The PDK used here is IHP SG13G2 with a modified .lib file: the timing, capacitance and power values were changed, while the .lef, .gds and wire RC files are unchanged. All results below are for the modified .lib, and differ from what the original PDK gives.

## src/rtl/pll_reset_sync.sv

```systemverilog
// ---------------------------------------------------------------------------
// pll_reset_sync
//
// Consumer end of a PLL. Runs in the PLL output clock domain, qualifies the
// asynchronous PLL lock flag, and produces a clean, held, synchronously
// released reset for the logic that follows. Loss of lock while the domain is
// running is flagged and counted.
//
// Optional feature macro: PLL_RESET_SYNC_LOSS_COUNT_EN
//   defined   : lock_lost pulses on each loss of lock in RUN, and loss_count
//               keeps a saturating tally that clear_count zeroes.
//   undefined : lock_lost and loss_count are tied to 0 and clear_count is
//               ignored. The state machine, sys_reset and ready are unchanged.
//
// Parameters
//   LOCK_STABLE_CYCLES : consecutive synchronized-lock cycles needed (>= 1)
//   RESET_HOLD_CYCLES  : cycles sys_reset stays high after qualification (>= 1)
//   CNT_W              : qualify/hold counter width
//
// Ports
//   clock_in    in   PLL output clock, the only clock
//   reset       in   asynchronous, active-high reset
//   locked      in   PLL lock flag, asynchronous to clock_in
//   clear_count in   synchronous clear of loss_count
//   sys_reset   out  active-high reset for the downstream domain (registered)
//   ready       out  high while running on a qualified clock (registered)
//   lock_lost   out  one-cycle pulse on each loss of lock in RUN
//   loss_count  out  8-bit saturating count of lock_lost events
// ---------------------------------------------------------------------------
module pll_reset_sync #(
    parameter int LOCK_STABLE_CYCLES = 1024,
    parameter int RESET_HOLD_CYCLES  = 16,
    parameter int CNT_W              = 16
) (
    input  logic       clock_in,
    input  logic       reset,
    input  logic       locked,
    input  logic       clear_count,
    output logic       sys_reset,
    output logic       ready,
    output logic       lock_lost,
    output logic [7:0] loss_count
);

    typedef enum logic [1:0] {
        WAIT_LOCK = 2'd0,
        STABLE    = 2'd1,
        HOLD      = 2'd2,
        RUN       = 2'd3
    } state_t;

    localparam logic [CNT_W-1:0] STABLE_LAST = CNT_W'(LOCK_STABLE_CYCLES - 1);
    localparam logic [CNT_W-1:0] HOLD_LAST   = CNT_W'(RESET_HOLD_CYCLES - 1);

    logic             r_syncMeta;
    logic             r_syncOut;
    logic             w_lockedS;
    state_t           r_state;
    logic [CNT_W-1:0] r_cnt;
    logic             r_sysReset;
    logic             r_ready;
    logic             w_lossEvent;

    // Two-flop synchronizer for the asynchronous lock flag; only r_syncOut
    // may be used by the rest of the design.
    always_ff @(posedge clock_in or posedge reset) begin
        if (reset) begin
            r_syncMeta <= 1'b0;
            r_syncOut  <= 1'b0;
        end else begin
            r_syncMeta <= locked;
            r_syncOut  <= r_syncMeta;
        end
    end

    assign w_lockedS = r_syncOut;

    // A drop of the synchronized lock while running is the only event that
    // counts as a loss; drops during qualification just restart it.
    assign w_lossEvent = (r_state == RUN) && !w_lockedS;

    // Lock qualification state machine. sys_reset and ready are registered
    // from the next state so they change on the same edge the state does.
    always_ff @(posedge clock_in or posedge reset) begin
        if (reset) begin
            r_state    <= WAIT_LOCK;
            r_cnt      <= '0;
            r_sysReset <= 1'b1;
            r_ready    <= 1'b0;
        end else begin
            case (r_state)
                WAIT_LOCK: begin
                    if (w_lockedS) begin
                        r_state <= STABLE;
                        r_cnt   <= '0;
                    end
                    r_sysReset <= 1'b1;
                    r_ready    <= 1'b0;
                end
                STABLE: begin
                    if (!w_lockedS) begin
                        r_state <= WAIT_LOCK;
                    end else if (r_cnt == STABLE_LAST) begin
                        r_state <= HOLD;
                        r_cnt   <= '0;
                    end else begin
                        r_cnt <= r_cnt + 1'b1;
                    end
                    r_sysReset <= 1'b1;
                    r_ready    <= 1'b0;
                end
                HOLD: begin
                    if (!w_lockedS) begin
                        r_state    <= WAIT_LOCK;
                        r_sysReset <= 1'b1;
                        r_ready    <= 1'b0;
                    end else if (r_cnt == HOLD_LAST) begin
                        r_state    <= RUN;
                        r_sysReset <= 1'b0;
                        r_ready    <= 1'b1;
                    end else begin
                        r_cnt      <= r_cnt + 1'b1;
                        r_sysReset <= 1'b1;
                        r_ready    <= 1'b0;
                    end
                end
                RUN: begin
                    if (!w_lockedS) begin
                        r_state    <= WAIT_LOCK;
                        r_sysReset <= 1'b1;
                        r_ready    <= 1'b0;
                    end else begin
                        r_sysReset <= 1'b0;
                        r_ready    <= 1'b1;
                    end
                end
                default: begin
                    r_state    <= WAIT_LOCK;
                    r_cnt      <= '0;
                    r_sysReset <= 1'b1;
                    r_ready    <= 1'b0;
                end
            endcase
        end
    end

    assign sys_reset = r_sysReset;
    assign ready     = r_ready;

`ifdef PLL_RESET_SYNC_LOSS_COUNT_EN
    logic       r_lockLost;
    logic [7:0] r_lossCount;

    // Loss pulse and saturating tally. A clear on the same edge as a loss
    // wins for the count, but the pulse is still produced.
    always_ff @(posedge clock_in or posedge reset) begin
        if (reset) begin
            r_lockLost  <= 1'b0;
            r_lossCount <= 8'd0;
        end else begin
            r_lockLost <= w_lossEvent;
            if (clear_count) begin
                r_lossCount <= 8'd0;
            end else if (w_lossEvent && (r_lossCount != 8'hFF)) begin
                r_lossCount <= r_lossCount + 8'd1;
            end
        end
    end

    assign lock_lost  = r_lockLost;
    assign loss_count = r_lossCount;
`else
    logic w_unusedLossInputs;

    // Without the counter there is nothing to consume the clear or the
    // loss event; they are gathered here so the intent is explicit.
    assign w_unusedLossInputs = clear_count ^ w_lossEvent;
    assign lock_lost          = 1'b0;
    assign loss_count         = 8'd0;
`endif

endmodule

```

## config.mk

```make
export PLATFORM = ihp-sg13g2
export DESIGN_NAME = pll_reset_sync
export DESIGN_NICKNAME = d
export VERILOG_FILES = /design/src/rtl/pll_reset_sync.sv
export SDC_FILE = /design/constraint.sdc
export NUM_CORES = 1
export LEC_CHECK = 0
export ABC_CLOCK_PERIOD_IN_PS = 1900
export CAP_MARGIN = 20
export CORE_MARGIN = 20
export CORE_UTILIZATION = 50
export CTS_CLUSTER_SIZE = 8
export DETAILED_ROUTE_END_ITERATION = 7
export DONT_BUFFER_PORTS = 1
export GPL_TIMING_DRIVEN = 1
export LIB_FILES = /design/modified/sg13g2_stdcell_typ_1p20V_25C.lib
export PLACE_DENSITY = 0.64
export SLEW_MARGIN = 40
export SYNTH_ARGS = -nofsm -noshare
export SYNTH_HDL_FRONTEND = slang
export SYNTH_SLANG_ARGS = --single-unit
```

## constraint.sdc

```tcl
create_clock -name clock_in -period 1.9 [get_ports clock_in]
set_clock_uncertainty 0.05 [all_clocks]
set_input_delay 0.19 -clock clock_in [delete_from_list [all_inputs] [get_ports clock_in]]
set_output_delay 0.19 -clock clock_in [all_outputs]
set_load 0.01 [all_outputs]
```

## ihp-sg13g2_excerpts/config.mk

```make
# Some lines of ihp-sg13g2/config.mk
# The design's config.mk overrides what is set with ?=.
export DONT_USE_CELLS += \
sg13g2_lgcp_1 \
sg13g2_sighold \
sg13g2_slgcp_1 \
sg13g2_dfrbp_2
export IO_PLACER_V ?= Metal2
export IO_PLACER_H ?= Metal3
export MIN_ROUTING_LAYER    ?= Metal2
export MAX_ROUTING_LAYER    ?= Metal5
```

## ihp-sg13g2_excerpts/tech.lef

```lef
# Some lines of ihp-sg13g2/lef/sg13g2_tech.lef
LAYER Metal2
  TYPE ROUTING ;
  DIRECTION VERTICAL ;
  PITCH 0.48 ;
  WIDTH 0.20 ;
END Metal2
LAYER Metal3
  TYPE ROUTING ;
  DIRECTION HORIZONTAL ;
  PITCH 0.42 ;
  WIDTH 0.20 ;
END Metal3
LAYER Metal4
  TYPE ROUTING ;
  DIRECTION VERTICAL ;
  PITCH 0.48 ;
  WIDTH 0.20 ;
END Metal4
LAYER Metal5
  TYPE ROUTING ;
  DIRECTION HORIZONTAL ;
  PITCH 0.42 ;
  WIDTH 0.20 ;
END Metal5
# Some lines of ihp-sg13g2/lef/sg13g2_stdcell.lef
SITE CoreSite
  CLASS CORE ;
  SIZE 0.48 BY 3.78 ;
END CoreSite
```

## ihp-sg13g2_excerpts/setRC.tcl

```tcl
# Some lines of ihp-sg13g2/setRC.tcl
# kohm/um and pF/um, for estimates until the routed wires are extracted.
set_layer_rc -layer Metal2 -resistance 2.53519E-03 -capacitance 1.69121E-04
set_layer_rc -layer Metal3 -resistance 1.54329E-03 -capacitance 1.82832E-04
set_layer_rc -layer Metal4 -resistance 6.31424E-04 -capacitance 1.66454E-04
set_layer_rc -layer Metal5 -resistance 6.84051E-04 -capacitance 8.57431E-05
set_wire_rc -signal -resistance 2.07259E-03 -capacitance 1.73072E-04
set_wire_rc -clock -resistance 2.48603E-03 -capacitance 1.44812E-04
```

## ihp-sg13g2_excerpts/modified/cells.lib

```liberty
/* modified .lib: these are not the original PDK's values */
/* An excerpt, not the whole library; the values are the modified ones that the flow read. It holds,
   for a selection of cell families, the type with the most total area after synthesis (run 1). Some
   cells of the worst setup path after layout (run 1) are included. Delay tables are given for some
   arcs of that path, cut to the rows and columns near its slews and loads. Of an arc's conditions,
   only those that set its delay on the path are kept. The other tables are samples, cut to their
   first index points. Everything else is left out. */
/* /design/modified/sg13g2_stdcell_typ_1p20V_25C.lib (modified) */
library (sg13g2_stdcell_typ_1p20V_25C) {
  delay_model : table_lookup;
  capacitive_load_unit (1,pf);
  leakage_power_unit : "1pW";
  time_unit : "1ns";
  voltage_unit : "1V";
  nom_voltage : 1.2;
  power_lut_template (POWER_7x7ds1) {
    variable_1 : input_transition_time;
    variable_2 : total_output_net_capacitance;
  }
  lu_table_template (TIMING_DELAY_7x7ds1) {
    variable_1 : input_net_transition;
    variable_2 : total_output_net_capacitance;
  }
  power_lut_template (passive_POWER_7x1ds1) {
    variable_1 : input_transition_time;
  }
  cell (sg13g2_a21oi_1) {
    area : 9.072;
    cell_leakage_power : 82.4234;
    pin (Y) {
      direction : "output";
      function : "!((A1*A2)+B1)";
      internal_power () {
        related_pin : "B1";
        rise_power (POWER_7x7ds1) {
          index_1 ("0.0186, 0.0966");
          index_2 ("0.001, 0.0234, 0.039");
          values ( \
            "0.00275597, 0.00330585, 0.00325512", \
            "0.00268293, 0.00300001, 0.00305904" \
          );
        }
      }
    }
    pin (A1) {
      direction : "input";
      capacitance : 0.00316462;
    }
    pin (A2) {
      direction : "input";
      capacitance : 0.00320196;
    }
    pin (B1) {
      direction : "input";
      capacitance : 0.0030222;
    }
  }
  cell (sg13g2_a221oi_1) {
    area : 14.5152;
    pin (Y) {
      direction : "output";
      function : "!((A1*A2)+(B1*B2)+C1)";
      timing () {
        related_pin : "A1";
        timing_sense : negative_unate;
        timing_type : combinational;
        when : "(A2 * B1 * !B2 * !C1)";
        cell_rise (TIMING_DELAY_7x7ds1) {
          index_1 ("0.3294, 0.6408");
          index_2 ("0.001, 0.0234");
          values ( \
            "0.237977, 0.522538", \
            "0.285162, 0.612553" \
          );
        }
      }
    }
    pin (A1) {
      direction : "input";
      capacitance : 0.00311488;
    }
    pin (A2) {
      direction : "input";
      capacitance : 0.00315259;
    }
    pin (B1) {
      direction : "input";
      capacitance : 0.00307076;
    }
    pin (B2) {
      direction : "input";
      capacitance : 0.00317162;
    }
    pin (C1) {
      direction : "input";
      capacitance : 0.0029987;
    }
  }
  cell (sg13g2_and2_1) {
    area : 9.072;
    cell_leakage_power : 108.712;
    pin (X) {
      direction : "output";
      function : "(A*B)";
      timing () {
        related_pin : "A";
        timing_sense : positive_unate;
        timing_type : combinational;
        cell_rise (TIMING_DELAY_7x7ds1) {
          index_1 ("0.0186, 0.0966");
          index_2 ("0.001, 0.0234");
          values ( \
            "0.0656345, 0.133731", \
            "0.0975023, 0.166563" \
          );
        }
      }
    }
    pin (A) {
      direction : "input";
      capacitance : 0.00310192;
    }
    pin (B) {
      direction : "input";
      capacitance : 0.00309407;
    }
  }
  cell (sg13g2_buf_1) {
    area : 7.2576;
    cell_leakage_power : 79.4282;
    pin (X) {
      direction : "output";
      function : "A";
      timing () {
        related_pin : "A";
        timing_sense : positive_unate;
        timing_type : combinational;
        cell_rise (TIMING_DELAY_7x7ds1) {
          index_1 ("0.0186, 0.0966");
          index_2 ("0.001, 0.0234");
          values ( \
            "0.05318, 0.123387", \
            "0.0887825, 0.159674" \
          );
        }
      }
    }
    pin (A) {
      direction : "input";
      capacitance : 0.00323665;
    }
  }
  cell (sg13g2_dfrbpq_1) {
    area : 48.9888;
    cell_leakage_power : 418.623;
    pin (Q) {
      direction : "output";
      function : "IQ";
      timing () {
        related_pin : "CLK";
        timing_sense : non_unate;
        timing_type : rising_edge;
        cell_fall (TIMING_DELAY_7x7ds1) {
          index_1 ("0.0186, 0.0966, 0.174");
          index_2 ("0.0234, 0.039, 0.0648");
          values ( \
            "0.292765, 0.341223, 0.421203", \
            "0.345594, 0.394244, 0.474181", \
            "0.38095, 0.429547, 0.509459" \
          );
        }
      }
    }
    pin (CLK) {
      direction : "input";
      capacitance : 0.00290816;
      internal_power () {
        rise_power (passive_POWER_7x1ds1) {
          index_1 ("0.0186, 0.0966");
          values ( \
            "0.0134771, 0.0130058" \
          );
        }
      }
    }
    pin (D) {
      direction : "input";
      capacitance : 0.0014906;
    }
    pin (RESET_B) {
      direction : "input";
      capacitance : 0.00534099;
    }
    ff (IQ,IQN) {
      clear : "RESET_B'";
      clocked_on : "CLK";
      next_state : "D";
    }
  }
  cell (sg13g2_inv_1) {
    area : 5.4432;
    cell_leakage_power : 45.9923;
    pin (Y) {
      direction : "output";
      function : "!(A)";
      timing () {
        related_pin : "A";
        timing_sense : negative_unate;
        timing_type : combinational;
        cell_rise (TIMING_DELAY_7x7ds1) {
          index_1 ("0.0186, 0.0966");
          index_2 ("0.001, 0.0234");
          values ( \
            "0.0197421, 0.081501", \
            "0.0382401, 0.122284" \
          );
        }
      }
    }
    pin (A) {
      direction : "input";
      capacitance : 0.0030395;
    }
  }
  cell (sg13g2_mux2_1) {
    area : 18.144;
    cell_leakage_power : 253.729;
    pin (X) {
      direction : "output";
      function : "(!S*A0)+(S*A1)";
      timing () {
        related_pin : "A0";
        timing_sense : positive_unate;
        timing_type : combinational;
        cell_rise (TIMING_DELAY_7x7ds1) {
          index_1 ("0.0186, 0.0966");
          index_2 ("0.001, 0.0234, 0.039");
          values ( \
            "0.0723191, 0.136964, 0.177597", \
            "0.104828, 0.169777, 0.210499" \
          );
        }
      }
    }
    pin (A0) {
      direction : "input";
      capacitance : 0.00330885;
    }
    pin (A1) {
      direction : "input";
      capacitance : 0.00343269;
    }
    pin (S) {
      direction : "input";
      capacitance : 0.00600987;
    }
  }
  cell (sg13g2_nand3_1) {
    area : 9.072;
    pin (Y) {
      direction : "output";
      function : "!(A*B*C)";
      timing () {
        related_pin : "C";
        timing_sense : negative_unate;
        timing_type : combinational;
        cell_fall (TIMING_DELAY_7x7ds1) {
          index_1 ("0.0186, 0.0966, 0.174");
          index_2 ("0.001, 0.0234");
          values ( \
            "0.0925848, 0.311871", \
            "0.134286, 0.362496", \
            "0.16182, 0.405296" \
          );
        }
      }
    }
    pin (A) {
      direction : "input";
      capacitance : 0.00290857;
    }
    pin (B) {
      direction : "input";
      capacitance : 0.00303958;
    }
    pin (C) {
      direction : "input";
      capacitance : 0.00300896;
    }
  }
  cell (sg13g2_nand4_1) {
    area : 10.8864;
    cell_leakage_power : 47.6173;
    pin (Y) {
      direction : "output";
      function : "!(A*B*C*D)";
    }
    pin (A) {
      direction : "input";
      capacitance : 0.00289974;
    }
    pin (B) {
      direction : "input";
      capacitance : 0.00304044;
    }
    pin (C) {
      direction : "input";
      capacitance : 0.00305936;
    }
    pin (D) {
      direction : "input";
      capacitance : 0.00302933;
    }
  }
  cell (sg13g2_nor2_1) {
    area : 7.2576;
    cell_leakage_power : 88.7281;
    pin (Y) {
      direction : "output";
      function : "!(A+B)";
      internal_power () {
        related_pin : "B";
        rise_power (POWER_7x7ds1) {
          index_1 ("0.0186, 0.0966, 0.174");
          index_2 ("0.001, 0.0234, 0.039");
          values ( \
            "0.00264085, 0.00313479, 0.00313775", \
            "0.00254223, 0.00283533, 0.00287733", \
            "0.0027244, 0.00280918, 0.00283169" \
          );
        }
      }
    }
    pin (A) {
      direction : "input";
      capacitance : 0.00325353;
    }
    pin (B) {
      direction : "input";
      capacitance : 0.00312339;
    }
  }
  cell (sg13g2_nor3_2) {
    area : 16.3296;
    pin (Y) {
      direction : "output";
      function : "!(A+B+C)";
      timing () {
        related_pin : "C";
        timing_sense : negative_unate;
        timing_type : combinational;
        cell_rise (TIMING_DELAY_7x7ds1) {
          index_1 ("0.0966, 0.174");
          index_2 ("0.001, 0.0468, 0.078");
          values ( \
            "0.0681369, 0.277182, 0.412373", \
            "0.0821153, 0.307179, 0.442314" \
          );
        }
      }
    }
    pin (A) {
      direction : "input";
      capacitance : 0.00616287;
    }
    pin (B) {
      direction : "input";
      capacitance : 0.00615443;
    }
    pin (C) {
      direction : "input";
      capacitance : 0.00596188;
    }
  }
  cell (sg13g2_o21ai_1) {
    area : 9.072;
    cell_leakage_power : 81.0496;
    pin (Y) {
      direction : "output";
      function : "!((A1+A2)*B1)";
      timing () {
        related_pin : "A1";
        timing_sense : negative_unate;
        timing_type : combinational;
        cell_rise (TIMING_DELAY_7x7ds1) {
          index_1 ("0.0186, 0.0966");
          index_2 ("0.001, 0.0234, 0.039");
          values ( \
            "0.0895676, 0.29966, 0.443519", \
            "0.127767, 0.343083, 0.48732" \
          );
        }
      }
    }
    pin (A1) {
      direction : "input";
      capacitance : 0.00370871;
    }
    pin (A2) {
      direction : "input";
      capacitance : 0.00367466;
    }
    pin (B1) {
      direction : "input";
      capacitance : 0.00353059;
    }
  }
  cell (sg13g2_or4_1) {
    area : 14.5152;
    cell_leakage_power : 93.0817;
    pin (X) {
      direction : "output";
      function : "(A+B+C+D)";
      timing () {
        related_pin : "C";
        timing_sense : positive_unate;
        timing_type : combinational;
        cell_fall (TIMING_DELAY_7x7ds1) {
          index_1 ("0.0186, 0.0966, 0.174");
          index_2 ("0.001, 0.0234");
          values ( \
            "0.236058, 0.359085", \
            "0.272448, 0.396383", \
            "0.302788, 0.427935" \
          );
        }
      }
    }
    pin (A) {
      direction : "input";
      capacitance : 0.00297603;
    }
    pin (B) {
      direction : "input";
      capacitance : 0.00287172;
    }
    pin (C) {
      direction : "input";
      capacitance : 0.00283405;
    }
    pin (D) {
      direction : "input";
      capacitance : 0.00273963;
    }
  }
  cell (sg13g2_tielo) {
    area : 7.2576;
    cell_leakage_power : 54.9556;
    pin (L_LO) {
      direction : "output";
      function : "0";
    }
  }
  cell (sg13g2_xnor2_1) {
    area : 14.5152;
    cell_leakage_power : 146.075;
    pin (Y) {
      direction : "output";
      function : "!(A^B)";
      timing () {
        related_pin : "A";
        timing_sense : non_unate;
        timing_type : combinational;
        cell_rise (TIMING_DELAY_7x7ds1) {
          index_1 ("0.0186, 0.0966, 0.174");
          index_2 ("0.001, 0.0234");
          values ( \
            "0.0892096, 0.305721", \
            "0.134378, 0.358476", \
            "0.162437, 0.404042" \
          );
        }
      }
    }
    pin (A) {
      direction : "input";
      capacitance : 0.00674615;
    }
    pin (B) {
      direction : "input";
      capacitance : 0.00610597;
    }
  }
}
```

# results with the modified .lib
; Cells and area after synthesis (run 1), for the excerpt's cell types
[synth_cell_usage]
columns = lib_cell, count, total_area_um2
row1 = dfrbpq_1, 22, 1077.8
row2 = nor2_1, 16, 116.1
row3 = a21oi_1, 10, 90.7
row4 = and2_1, 10, 90.7
row5 = mux2_1, 5, 90.7
row6 = nand4_1, 8, 87.1
row7 = buf_1, 11, 79.8
row8 = inv_1, 11, 59.9
row9 = a221oi_1, 4, 58.1
row10 = nand3_1, 4, 36.3
row11 = o21ai_1, 4, 36.3
row12 = nor3_2, 1, 16.3
row13 = or4_1, 1, 14.5
row14 = xnor2_1, 1, 14.5
row15 = tielo, 1, 7.3
row16 = other types (12), 38, 373.7
row17 = all cells, 147, 2249.8

; Slew, load and delay along the final worst setup path (run 1)
; Loads are pin plus wire capacitance. Wire resistance can move a delay away from a plain table lookup.
[layout_path_start]
kind = reg-to-reg
launch_clk_at_ns = 0.2291
[layout_path_arcs]
columns = lib_cell, arc, edges, input_wire_delay_ns, in_slew_ns, fanout, load_cap_pF, arc_delay_ns, t_out_ns
row1 = dfrbpq_1, CLK->Q, rise->fall, 0.0000, 0.0673, 7, 0.0329, 0.3551, 0.5842
row2 = or4_1, C->X, fall->fall, 0.0006, 0.1488, 2, 0.0119, 0.3537, 0.9385
row3 = nor3_2, C->Y, fall->rise, 0.0002, 0.0998, 1, 0.0037, 0.0812, 1.0198
row4 = nand3_1, C->Y, rise->fall, 0.0000, 0.0709, 5, 0.0230, 0.3420, 1.3619
row5 = a221oi_1, A1->Y, fall->rise, 0.0001, 0.3376, 1, 0.0059, 0.3020, 1.6641
[layout_path_end]
arrival_time_ns = 1.6641
required_ns = 1.8537
path_slack_ns = 0.1896

# results with the modified .lib
==> results of run 1 <==
-- metrics by stage --
stage	setup slack (ns)	area (sq um)	hold slack, ns
global route	0.0782	2370	0.236
finish	0.190	2370	0.236
detailed placement	0.229	2290	0.186
floorplan	0.416	2310	0.185
CTS	0.195	2370	0.237
global placement	0.231	2290	0.187
-- final cells by class --
type	instances	area (sq um)	area share [%]
sequential	22	1080	45.6
multi-input combinational	102	1030	43.3
timing repair buffer	10	81.6	3.45
tie	9	65.3	2.76
inverter	11	59.9	2.53
clock buffer	5	45.4	1.92
clock inverter	2	10.9	0.460
-- how the worst max path moves through the flow --
stage | slack (ns) | start | endpoint
after global routing | 0.08 | r_cnt[6] | r_cnt[2]
after floorplan | 0.42 | r_cnt[0] | r_cnt[4]
final | 0.19 | r_cnt[6] | r_cnt[2]
after CTS | 0.19 | r_cnt[6] | r_state[0]
after global placement | 0.23 | r_cnt[6] | r_cnt[2]
after detailed placement | 0.23 | r_cnt[6] | r_state[0]
-- worst reg2reg max path: stages, from the launching register on --
cell             delay [ns]
sg13g2_dfrbpq_1        0.36
sg13g2_or4_1           0.35
sg13g2_nor3_2          0.08
sg13g2_nand3_1         0.34
sg13g2_a221oi_1        0.30
-- power groups by stage --
stage | clock network, mW | registers (mW) | logic, mW
final | 0.171 | 0.799 | 0.0555
after global placement | 0 | 0.813 | 0.0507
after CTS | 0.174 | 0.799 | 0.0540
after global routing | 0.197 | 0.798 | 0.0632
after detailed placement | 0 | 0.814 | 0.0522
after floorplan | 0 | 0.813 | 0.0407
-- placed cells by master (no fill, tap or decap), types with 5 or more instances in the layout --
master	n
sg13g2_nor2_1	16
sg13g2_nand4_1	8
sg13g2_nand2_1	10
sg13g2_inv_1	13
sg13g2_tielo	9
sg13g2_dfrbpq_1	22
sg13g2_and2_1	10
sg13g2_a21oi_1	10
sg13g2_nor3_1	8
sg13g2_buf_1	9
sg13g2_mux2_1	5
sg13g2_buf_2	5
sg13g2_nor4_1	6
-- flip-flops by register name (all words and copies together), names as in the netlist --
name	flops
sys_reset	1
r_syncOut	1
ready	1
r_cnt	16
r_state	2
r_syncMeta	1
-- cells in the mapped netlist, drive strengths merged --
cell / count
and3: 2
buf: 11
a221oi: 4
o21ai: 4
xor2: 1
inv: 11
nor2b: 2
mux2: 5
nand3b: 1
dfrbpq: 22
a22oi: 2
or4: 1
nand3: 4
and2: 10
and4: 2
a21oi: 10
a21o: 1
nor4: 6
tielo: 1
nand4: 8
nor3: 9
nand2: 10
nor2: 16
xnor2: 1
nand2b: 3
-- layer usage --
layer | vias to the layer above | track usage (%) | share of wire (%)
Metal1 | 546 | - | -
Metal2 | 464 | 12.6 | 51
Metal3 | 12 | 8.59 | 48
Metal4 | 0 | 0 | 1.1
Metal5 | - | 0 | 0
-- logic make-up (layout without fill, tap and decap cells) --
logic type,count (synthesis),count (layout),synth area share (%)
flops,22,22,47.9
buf+inv,22,28,6.21
compound gates,21,21,9.76
simple gates,74,74,30.5
mux,5,5,4.03
other cells,1,9,0.323
xor+xnor,2,2,1.29
==> results.md, run 1 <==
- Stage delay of the slowest cell on the critical path: 0.36 ns
- R2R depth: 4
- Cell count after placement: 153
- DRT antenna net count: 0
- Post-route fraction of the period consumed by the critical path: 90.0%
- Transition time of the tightest slew-check pin: 0.459 ns
- Initial antenna violation count: 0
- Routed Metal4 length: 41 microns
- Crit. End Element: register
- Biggest area contributors in the synthesized netlist: sg13g2_dfrbpq_1 (48%), sg13g2_nor2_1 (5.2%), sg13g2_a21oi_1 (4.0%)
- MaxCap Viol Count: 0
- Sequential cell fraction of total power: 77.9%
- Antenna diode count: 0
- Cell type contributing the most total cell area after synthesis: sg13g2_dfrbpq_1
- DRC violations left: 0
- Setup repair after global routing missed its margin: false
- Post-synthesis sequential area ratio: 47.9%
- Mean instance size in the synthesized netlist: 15.3 sq um
- Total of buffers placed on input and output ports: 0
- FF+latch count, synth: 22
- Internal power summed over all cells: 872 uW
- Max-fanout violation count: 0
- Hpwl dp: 2980 microns
- Top-level I/O count: 15
- Non-filler instance count after layout: 161
- First-pass GRT wire length: 6320 microns
- Clk Latency, worst-skew pair: 0.24 ns
- Metal3 Wirelength: 1800 microns
- Synth-to-Final Area Change: 5.16%
- Fill cells: 263
- Total CTS buffers: 5
- Layout cell share with drive strength beyond 1: 4.35%
- Die span in y: 107 microns
- Worst slew margin relative to its limit: 81.7%
- Achievable frequency: 585 MHz
- Number of hold buffers added after cts: 1
- Largest net degree at the start of global routing: 9
- Final setup violation count: 0
- Clock slew seen by the registers of the worst setup and hold paths: 0.08 ns
- Crit path time final: 1.71 ns
- Fraction of power consumed by combinational cells: 5.4%
- Reg2reg start: r_cnt[6]
- Via count of the first global-routing pass: 1059
- Core Footprint: 4290 sq um
- FF-to-FF setup slack: 0.19 ns
- Number of cells on the critical path: 4
- Total routing usage reported by global routing: 5.18%
- Final total power: 1.02 mW
- Synthesis warning total: 1
- HP Class: in -> async
- Core utilization of the finished layout: 55.2%
- Critical path, cell by cell: or4_1, nor3_2, nand3_1, a221oi_1
- Number of H-tree branching levels: 2
- Final global-route overflow total: 0
- Total die area: 11500 sq um
- Pwr dens: 433 nW/um^2
- Number of endpoints with negative hold slack in the final report: 0
- Bufs and invs on worst path: 0
- Cell type of the slowest stage on the worst timing path: sg13g2_dfrbpq_1
- GPL Wtd Cong: 0.502
- Post-CTS setup buffer count: 0
- Synth cell types: 27
- Setup TNS Final: 0 ns
- Clock share of power: 16.7%
- Data arrival time of the critical path: 1.66 ns
- WL final: 3790 microns
- Clock tree buffer depth: 2
- Number of sinks driven by the clock tree: 22
- Critical path launch point type: register
- Net switching fraction of the power: 14.9%
- Number of optimization iterations in the first detailed-route pass: 4
- Post-synth design cell area: 2250 sq um
- Syn Inst Count: 147
- Type of the worst setup path: reg -> reg
- Cell chosen for the clock root: sg13g2_buf_2
- Number of placement rows: 17
- Number of resized instances in the post-cts repair step: 0
- Floorplan die width: 107 microns
- Static power due to leakage: 114 nW
- Initial core utilization: 52.5%
- Routed Metal2 length: 1940 microns
- Routed vias: 1022
- Highest ir drop seen on vdd: 2.74 mV
- CTS tree: done
- Result of the run: completed
- Area share of the largest cell type after synthesis: 47.9%
- Number of max-slew violations in the final report: 0
- Nets: 165
- RR Endpoint: r_cnt[2]
- Vias/cell: 6.35
- Per-cell routed wire length: 23.5 microns
- Net load switching power: 153 uW
- Crit path required time: 1.85 ns
- Tap Count: 0
- Detailed router's first-iteration violation count: 70
- Crit Path Max Fanout: 7
- Family of cells with the greatest summed delay on the critical path: simple AND/OR/NAND/NOR gates
No activity file was read; power rests on OpenSTA's default activity.
==> run 2: changes to the inputs <==
--- a/config.mk
+++ b/config.mk
@@ -8,13 +8,13 @@
 export ABC_CLOCK_PERIOD_IN_PS = 1900
 export CAP_MARGIN = 20
 export CORE_MARGIN = 20
-export CORE_UTILIZATION = 50
+export CORE_UTILIZATION = 40
 export CTS_CLUSTER_SIZE = 8
 export DETAILED_ROUTE_END_ITERATION = 7
 export DONT_BUFFER_PORTS = 1
 export GPL_TIMING_DRIVEN = 1
 export LIB_FILES = /design/modified/sg13g2_stdcell_typ_1p20V_25C.lib
-export PLACE_DENSITY = 0.64
+export PLACE_DENSITY = 0.53
 export SLEW_MARGIN = 40
 export SYNTH_ARGS = -nofsm -noshare
 export SYNTH_HDL_FRONTEND = slang
# results with the modified .lib
==> run 2 against run 1 <==
Clock power grew 38%. Total power grew 6.9%. Global-route usage shrank 0.49 points. First-iteration DRC count down 20%. Sequential share of layout area shrank 0.82 points. Combinational power hardly changed. Utilization is 10 points lower. Setup slack better by 0.075 ns. Die area up 15%. Flip-flop and latch count is the same. Critical path depth stayed put. Highest routed layer unchanged.
==> results.md, run 2 (same netlist as run 1, synthesis figures left out) <==
- WL final: 4030 microns (+6.4%)
- Pwr dens: 455 nW/um^2 (+5.0%)
- Initial antenna violation count: 0 (unchanged)
- Transition time of the tightest slew-check pin: 0.325 ns (-0.134 ns)
- Nets: 167 (+1.2%)
- Number of cells on the critical path: 4 (unchanged)
- GPL Wtd Cong: 0.529 (+5.3%)
- Post-route fraction of the period consumed by the critical path: 86.1% (-4.0 points)
- Post-CTS setup buffer count: 0 (unchanged)
- DRT antenna net count: 0 (unchanged)
- Number of endpoints with negative hold slack in the final report: 0 (unchanged)
- Floorplan die width: 115 microns (+7.4%)
- Layout cell share with drive strength beyond 1: 4.91% (+0.56 points)
- Number of sinks driven by the clock tree: 22 (unchanged)
- Max-fanout violation count: 0 (unchanged)
- MaxCap Viol Count: 0 (unchanged)
- Total routing usage reported by global routing: 4.68% (-0.49 points)
- Result of the run: completed
- Final setup violation count: 0 (unchanged)
- Total die area: 13200 sq um (+15%)
- Area after detailed placement: 2310 sq um (+0.71%)
- Area of all placed cells without fillers: 2410 sq um (+1.8%)
- R2R depth: 4 (unchanged)
- Bufs and invs on worst path: 0 (unchanged)
- Top-level I/O count: 15 (unchanged)
- Critical Path End: r_cnt[9]
- Crit path time final: 1.64 ns (-0.0752 ns)
- Setup repair after global routing missed its margin: false
- Number of H-tree branching levels: 2 (unchanged)
- Tap Count: 0 (unchanged)
- Achievable frequency: 612 MHz (+4.6%)
- Number of flip-flops in the largest register: 16 (unchanged)
- Detailed router's first-iteration violation count: 56 (-20%)
- Critical path, cell by cell: nand4_1, nor4_1, nand4_1, nand2b_1
- Crit. End Element: register
- Clk Latency, worst-skew pair: 0.22 ns (-0.02 ns)
- Initial core utilization: 42.1% (-10 points)
- Stage delay of the slowest cell on the critical path: 0.36 ns (about the same)
- Largest Register: r_cnt
- Final global-route overflow total: 0 (unchanged)
- Per-cell routed wire length: 24.7 microns (+5.1%)
- Number of max-slew violations in the final report: 0 (unchanged)
- Clock slew seen by the registers of the worst setup and hold paths: 0.05 ns (-0.03 ns)
- Leading cell types in the layout, fill and taps excluded: sg13g2_dfrbpq_1 (22), sg13g2_nor2_1 (16), sg13g2_inv_1 (13)
- Number of placement rows: 19 (+2)
- Critical path launch point type: register
- Registers with the most flip-flops: r_cnt x16, r_state x2
- Hpwl dp: 3000 microns (+0.86%)
- Largest net degree at the start of global routing: 9 (unchanged)
- Total CTS buffers: 5 (unchanged)
- Data arrival time of the critical path: 1.61 ns (-0.05 ns)
- Worst slew margin relative to its limit: 87.0% (+5.3 points)
- Start point of the critical path: r_cnt[1]
- Synth-to-Final Area Change: 7.10%
- Highest ir drop seen on vdd: 4.71 mV (+72%)
- Cell type of the slowest stage on the worst timing path: sg13g2_nand4_1
- Clock tree buffer depth: 2 (unchanged)
- Fill cells: 332 (+26%)
- Number of resized instances in the post-cts repair step: 0 (unchanged)
- Via count of the first global-routing pass: 1091 (+3.0%)
- Total of buffers placed on input and output ports: 0 (unchanged)
- Type of the worst setup path: reg -> reg
- Static power due to leakage: 176 nW (+54%)
- CTS tree: done
- Family of cells with the greatest summed delay on the critical path: simple AND/OR/NAND/NOR gates
- DRC violations left: 0 (unchanged)
- Die span in y: 115 microns (+7.4%)
- RR Endpoint: r_cnt[9]
- Number of optimization iterations in the first detailed-route pass: 4 (unchanged)
- First-pass GRT wire length: 6570 microns (+3.9%)
- Routed vias: 1035 (+1.3%)
- HP Class: reg -> reg
- Cell chosen for the clock root: sg13g2_buf_4
- Core Footprint: 5340 sq um (+25%)
- Vias/cell: 6.35 (about the same)
- Most frequent standard cell in the layout excluding fill and tap cells: sg13g2_dfrbpq_1
- FF-to-FF setup slack: 0.26 ns (+0.08 ns)
- Reg2reg start: r_cnt[1]
- Crit path required time: 1.88 ns (+0.03 ns)
- Antenna diode count: 0 (unchanged)
- Crit Path Max Fanout: 5 (-2)
- Worst path most repeated cell: sg13g2_nand4_1
- Setup TNS Final: 0 ns (unchanged)
- Final total power: 1.10 mW (+6.9%)
==> run 2: worst reg2reg max path: cells and delay by family, from the launching register on <==
| kind | cells | stage delay, ns |
|---|---|---|
| simple gates | 4 | 1.05 |
| flops | 1 | 0.34 |
==> run 2: where the power goes <==
group	switching, mW	total (mW)	internal [mW]
registers	0.0144	0.804	0.789
logic	0.0363	0.0557	0.0193
clock network	0.112	0.236	0.124
==> run 2: area by class of cell <==
class                           instances  area (sq um)  area share, %
Clock buffer                            5          72.6           3.01
Multi-Input combinational cell        102          1030           42.5
Clock inverter                          2          10.9          0.452
Inverter                               11          59.9           2.48
Timing Repair Buffer                   12          98.0           4.07
Sequential cell                        22          1080           44.7
Tie cell                                9          65.3           2.71
==> run 2: how the worst min path moves through the flow <==
stage	start	endpoint	slack [ns]	cells past startpoint
global placement	locked	r_syncMeta	0.19	0
CTS	r_syncMeta	r_syncOut	0.23	0
floorplan	locked	r_syncMeta	0.19	0
finish	r_syncMeta	r_syncOut	0.23	0
global route	r_syncMeta	r_syncOut	0.24	0
detailed placement	locked	r_syncMeta	0.19	0
==> run 2: per-stage QoR <==
stage	std cells	util, %	hold slack [ns]	worst slack [ns]
after global routing	163	45.1	0.240	0.111
after CTS	163	45.1	0.230	0.273
after detailed placement	155	43.2	0.186	0.329
final	163	45.1	0.229	0.265
after floorplan	155	-	0.185	0.416
after global placement	155	43.2	0.185	0.333
==> run 2: metal layers <==
layer	GRT usage [%]	wire, microns
Metal5	0	0
Metal2	11.3	2070
Metal4	0	39
Metal3	7.86	1920
==> run 2: timing repair <==
| action | CTS | global route |
|---|---|---|
| hold endpoints to repair | 1 | 0 |
| hold buffers | 1 | 0 |
| setup endpoints to repair | 0 | 0 |
==> run 3: changes to the inputs <==
--- a/config.mk
+++ b/config.mk
@@ -12,8 +12,9 @@
 export CTS_CLUSTER_SIZE = 8
 export DETAILED_ROUTE_END_ITERATION = 7
 export DONT_BUFFER_PORTS = 1
-export GPL_TIMING_DRIVEN = 1
+export GPL_TIMING_DRIVEN = 0
 export LIB_FILES = /design/modified/sg13g2_stdcell_typ_1p20V_25C.lib
+export MAX_ROUTING_LAYER = Metal4
 export PLACE_DENSITY = 0.53
 export SLEW_MARGIN = 40
 export SYNTH_ARGS = -nofsm -noshare
# results with the modified .lib
==> run 3 against run 2 <==
Flip-flop and latch count unchanged. Worst hold slack got worse by 0.076 ns. Combinational power increased by 17%. Critical endpoint is now r_state[0]. Largest cell class unchanged. Largest power group unchanged.
==> results.md, run 3 (same netlist as run 1, synthesis figures left out) <==
- Max-fanout violation count: 0 (unchanged)
- Number of optimization iterations in the first detailed-route pass: 4 (unchanged)
- Total of buffers placed on input and output ports: 0 (unchanged)
- Worst slew margin relative to its limit: 82.8% (-4.3 points)
- Largest net degree at the start of global routing: 9 (unchanged)
- DRC violations left: 0 (unchanged)
- HP Class: in -> async
- Leading cell types in the layout, fill and taps excluded: sg13g2_dfrbpq_1 (22), sg13g2_buf_1 (19), sg13g2_nor2_1 (16), sg13g2_inv_1 (13)
- Initial core utilization: 42.1% (unchanged)
- Number of H-tree branching levels: 2 (unchanged)
- Clock tree buffer depth: 2 (unchanged)
- Cell chosen for the clock root: sg13g2_buf_4
- Largest Register: r_cnt
- Synth-to-Final Area Change: 10.0%
- GPL Wtd Cong: 0.656 (+24%)
- Highest ir drop seen on vdd: 4.72 mV (+0.16%)
- Reg2reg start: r_cnt[4]
- Antenna diode count: 0 (unchanged)
- Number of flip-flops in the largest register: 16 (unchanged)
- Total CTS buffers: 5 (unchanged)
- Setup slack at placement: 0.0672 ns (-0.262 ns)
- Clk Latency, worst-skew pair: 0.23 ns (about the same)
- Registers with the most flip-flops: r_cnt x16, r_state x2
- Transition time of the tightest slew-check pin: 0.432 ns (+0.107 ns)
- Internal power summed over all cells: 936 uW (+0.40%)
- First-pass GRT wire length: 6910 microns (+5.3%)
- Total routing usage reported by global routing: 6.89% (+2.2 points)
- Clock share of power: 22.0% (+0.4 points)
- Number of endpoints with negative hold slack in the final report: 0 (unchanged)
- Critical path, cell by cell: or4_1, nor3_2, nand3_1, a221oi_1
- WL final: 4160 microns (+3.3%)
- FF-to-FF setup slack: 0.16 ns (-0.11 ns)
- Crit. End Element: register
- Achievable frequency: 573 MHz (-6.2%)
- Stage delay of the slowest cell on the critical path: 0.39 ns (+0.03 ns)
- CTS tree: done
- Tap Count: 0 (unchanged)
- Number of placement rows: 19 (unchanged)
- Critical path launch point type: register
- Floorplan die width: 115 microns (unchanged)
- Clock slew seen by the registers of the worst setup and hold paths: 0.06 ns (about the same)
- Vias/cell: 6.43 (+1.3%)
- Setup repair after global routing missed its margin: false
- Fraction of power consumed by combinational cells: 5.9% (+0.8 points)
- Detailed router's first-iteration violation count: 58 (+3.6%)
- Most frequent standard cell in the layout excluding fill and tap cells: sg13g2_dfrbpq_1
- Final setup violation count: 0 (unchanged)
- Crit Path Max Fanout: 7 (+2)
- Final global-route overflow total: 0 (unchanged)
- Crit path time final: 1.74 ns (+0.109 ns)
- Post-route fraction of the period consumed by the critical path: 91.8% (+5.7 points)
- Total die area: 13200 sq um (unchanged)
- Hold_ws: 0.153 ns (-0.0759 ns)
- MaxCap Viol Count: 0 (unchanged)
- RR Endpoint: r_state[0]
- Initial antenna violation count: 0 (unchanged)
- Top-level I/O count: 15 (unchanged)
- Die span in y: 115 microns (unchanged)
- Setup TNS Final: 0 ns (unchanged)
- Worst-case setup margin in the final layout: 0.156 ns (-0.109 ns)
- Pwr dens: 449 nW/um^2 (-1.3%)
- DRT antenna net count: 0 (unchanged)
- Cell type of the slowest stage on the worst timing path: sg13g2_nand3_1
- Number of max-slew violations in the final report: 0 (unchanged)
- Final total power: 1.11 mW (+1.3%)
- Nets: 176 (+5.4%)
- Sequential cell fraction of total power: 72.1% (-1.3 points)
- R2R depth: 4 (unchanged)
- Via count of the first global-routing pass: 1118 (+2.5%)
- Crit path required time: 1.85 ns (-0.03 ns)
- Net load switching power: 174 uW (+6.7%)
- Hpwl dp: 3190 microns (+6.2%)
- Per-cell routed wire length: 24.2 microns (-2.1%)
- Routed vias: 1106 (+6.9%)
- Result of the run: completed
- Number of sinks driven by the clock tree: 22 (unchanged)
- Type of the worst setup path: reg -> reg
- Core Footprint: 5340 sq um (unchanged)
- Fill cells: 329 (-0.90%)
- Net switching fraction of the power: 15.7% (+0.78 points)
- Static power due to leakage: 174 nW (-1.1%)
- Layout cell share with drive strength beyond 1: 4.65% (-0.26 points)
- Data arrival time of the critical path: 1.69 ns (+0.08 ns)
-- run 3: cell count changes in the layout (fill, tap and decap cells not counted) --
cell,previous run,this run
sg13g2_buf_1,10,19
-- run 3: power groups by stage --
stage          Combinational (mW)  Sequential, mW  Clock, mW
3_5_place_dp               0.0622           0.813          0
2_1_floorplan              0.0407           0.813          0
3_3_place_gp               0.0485           0.816          0
5_1_grt                    0.0749           0.802      0.274
4_1_cts                    0.0642           0.801      0.251
6_report                   0.0652           0.801      0.244
-- run 3: area by class of cell --
class / instances / area [sq um] / area share (%)
sequential: 22 / 1080 / 43.5
multi-input combinational: 102 / 1030 / 41.4
timing repair buffer: 10 / 83.5 / 3.37
buffer: 11 / 79.8 / 3.23
clock buffer: 5 / 72.6 / 2.93
tie: 9 / 65.3 / 2.64
inverter: 11 / 59.9 / 2.42
clock inverter: 2 / 10.9 / 0.440
-- run 3: metrics by stage --
step           std cells  cell area [sq um]  util (%)
6_report             172               2470      46.3
5_1_grt              172               2470      46.3
4_1_cts              171               2470      46.1
3_5_place_dp         163               2370      44.3
3_3_place_gp         155               2310      43.2
2_1_floorplan        155               2310         -
-- run 3: worst max-delay path, delay by kind of cell, from the launching register on --
family / cells / cell delay (ns)
compound gates: 1 / 0.29
simple gates: 3 / 0.85
flops: 1 / 0.33
-- run 3: how the worst max path moves through the flow --
stage                     cells past startpoint  slack (ns)       start          to
after CTS                                     5        0.02    r_cnt[0]    r_cnt[4]
after detailed placement                      5        0.07    r_cnt[0]    r_cnt[4]
after global placement                        4        0.10  r_state[1]    r_cnt[4]
after global routing                          4        0.06    r_cnt[4]  r_state[0]
after floorplan                               4        0.42    r_cnt[0]    r_cnt[4]
final                                         4        0.16    r_cnt[4]  r_state[0]
-- run 3: repair_timing --
item                                    4_1_cts  5_1_grt
resized for setup                             0        0
hold buffers                                  1        0
setup buffers                                 0        1
hold endpoints to repair                      1        0
endpoints found under the setup margin        0        2
-- run 3: metal layers --
metal | vias up | track usage, % | share of wire, % | wire [microns]
Metal4 | 0 | 0 | 1.8 | 74
Metal5 | - | - | 0 | 0
Metal2 | 512 | 12.3 | 50 | 2100
Metal1 | 575 | - | - | -
Metal3 | 19 | 8.03 | 48 | 1990
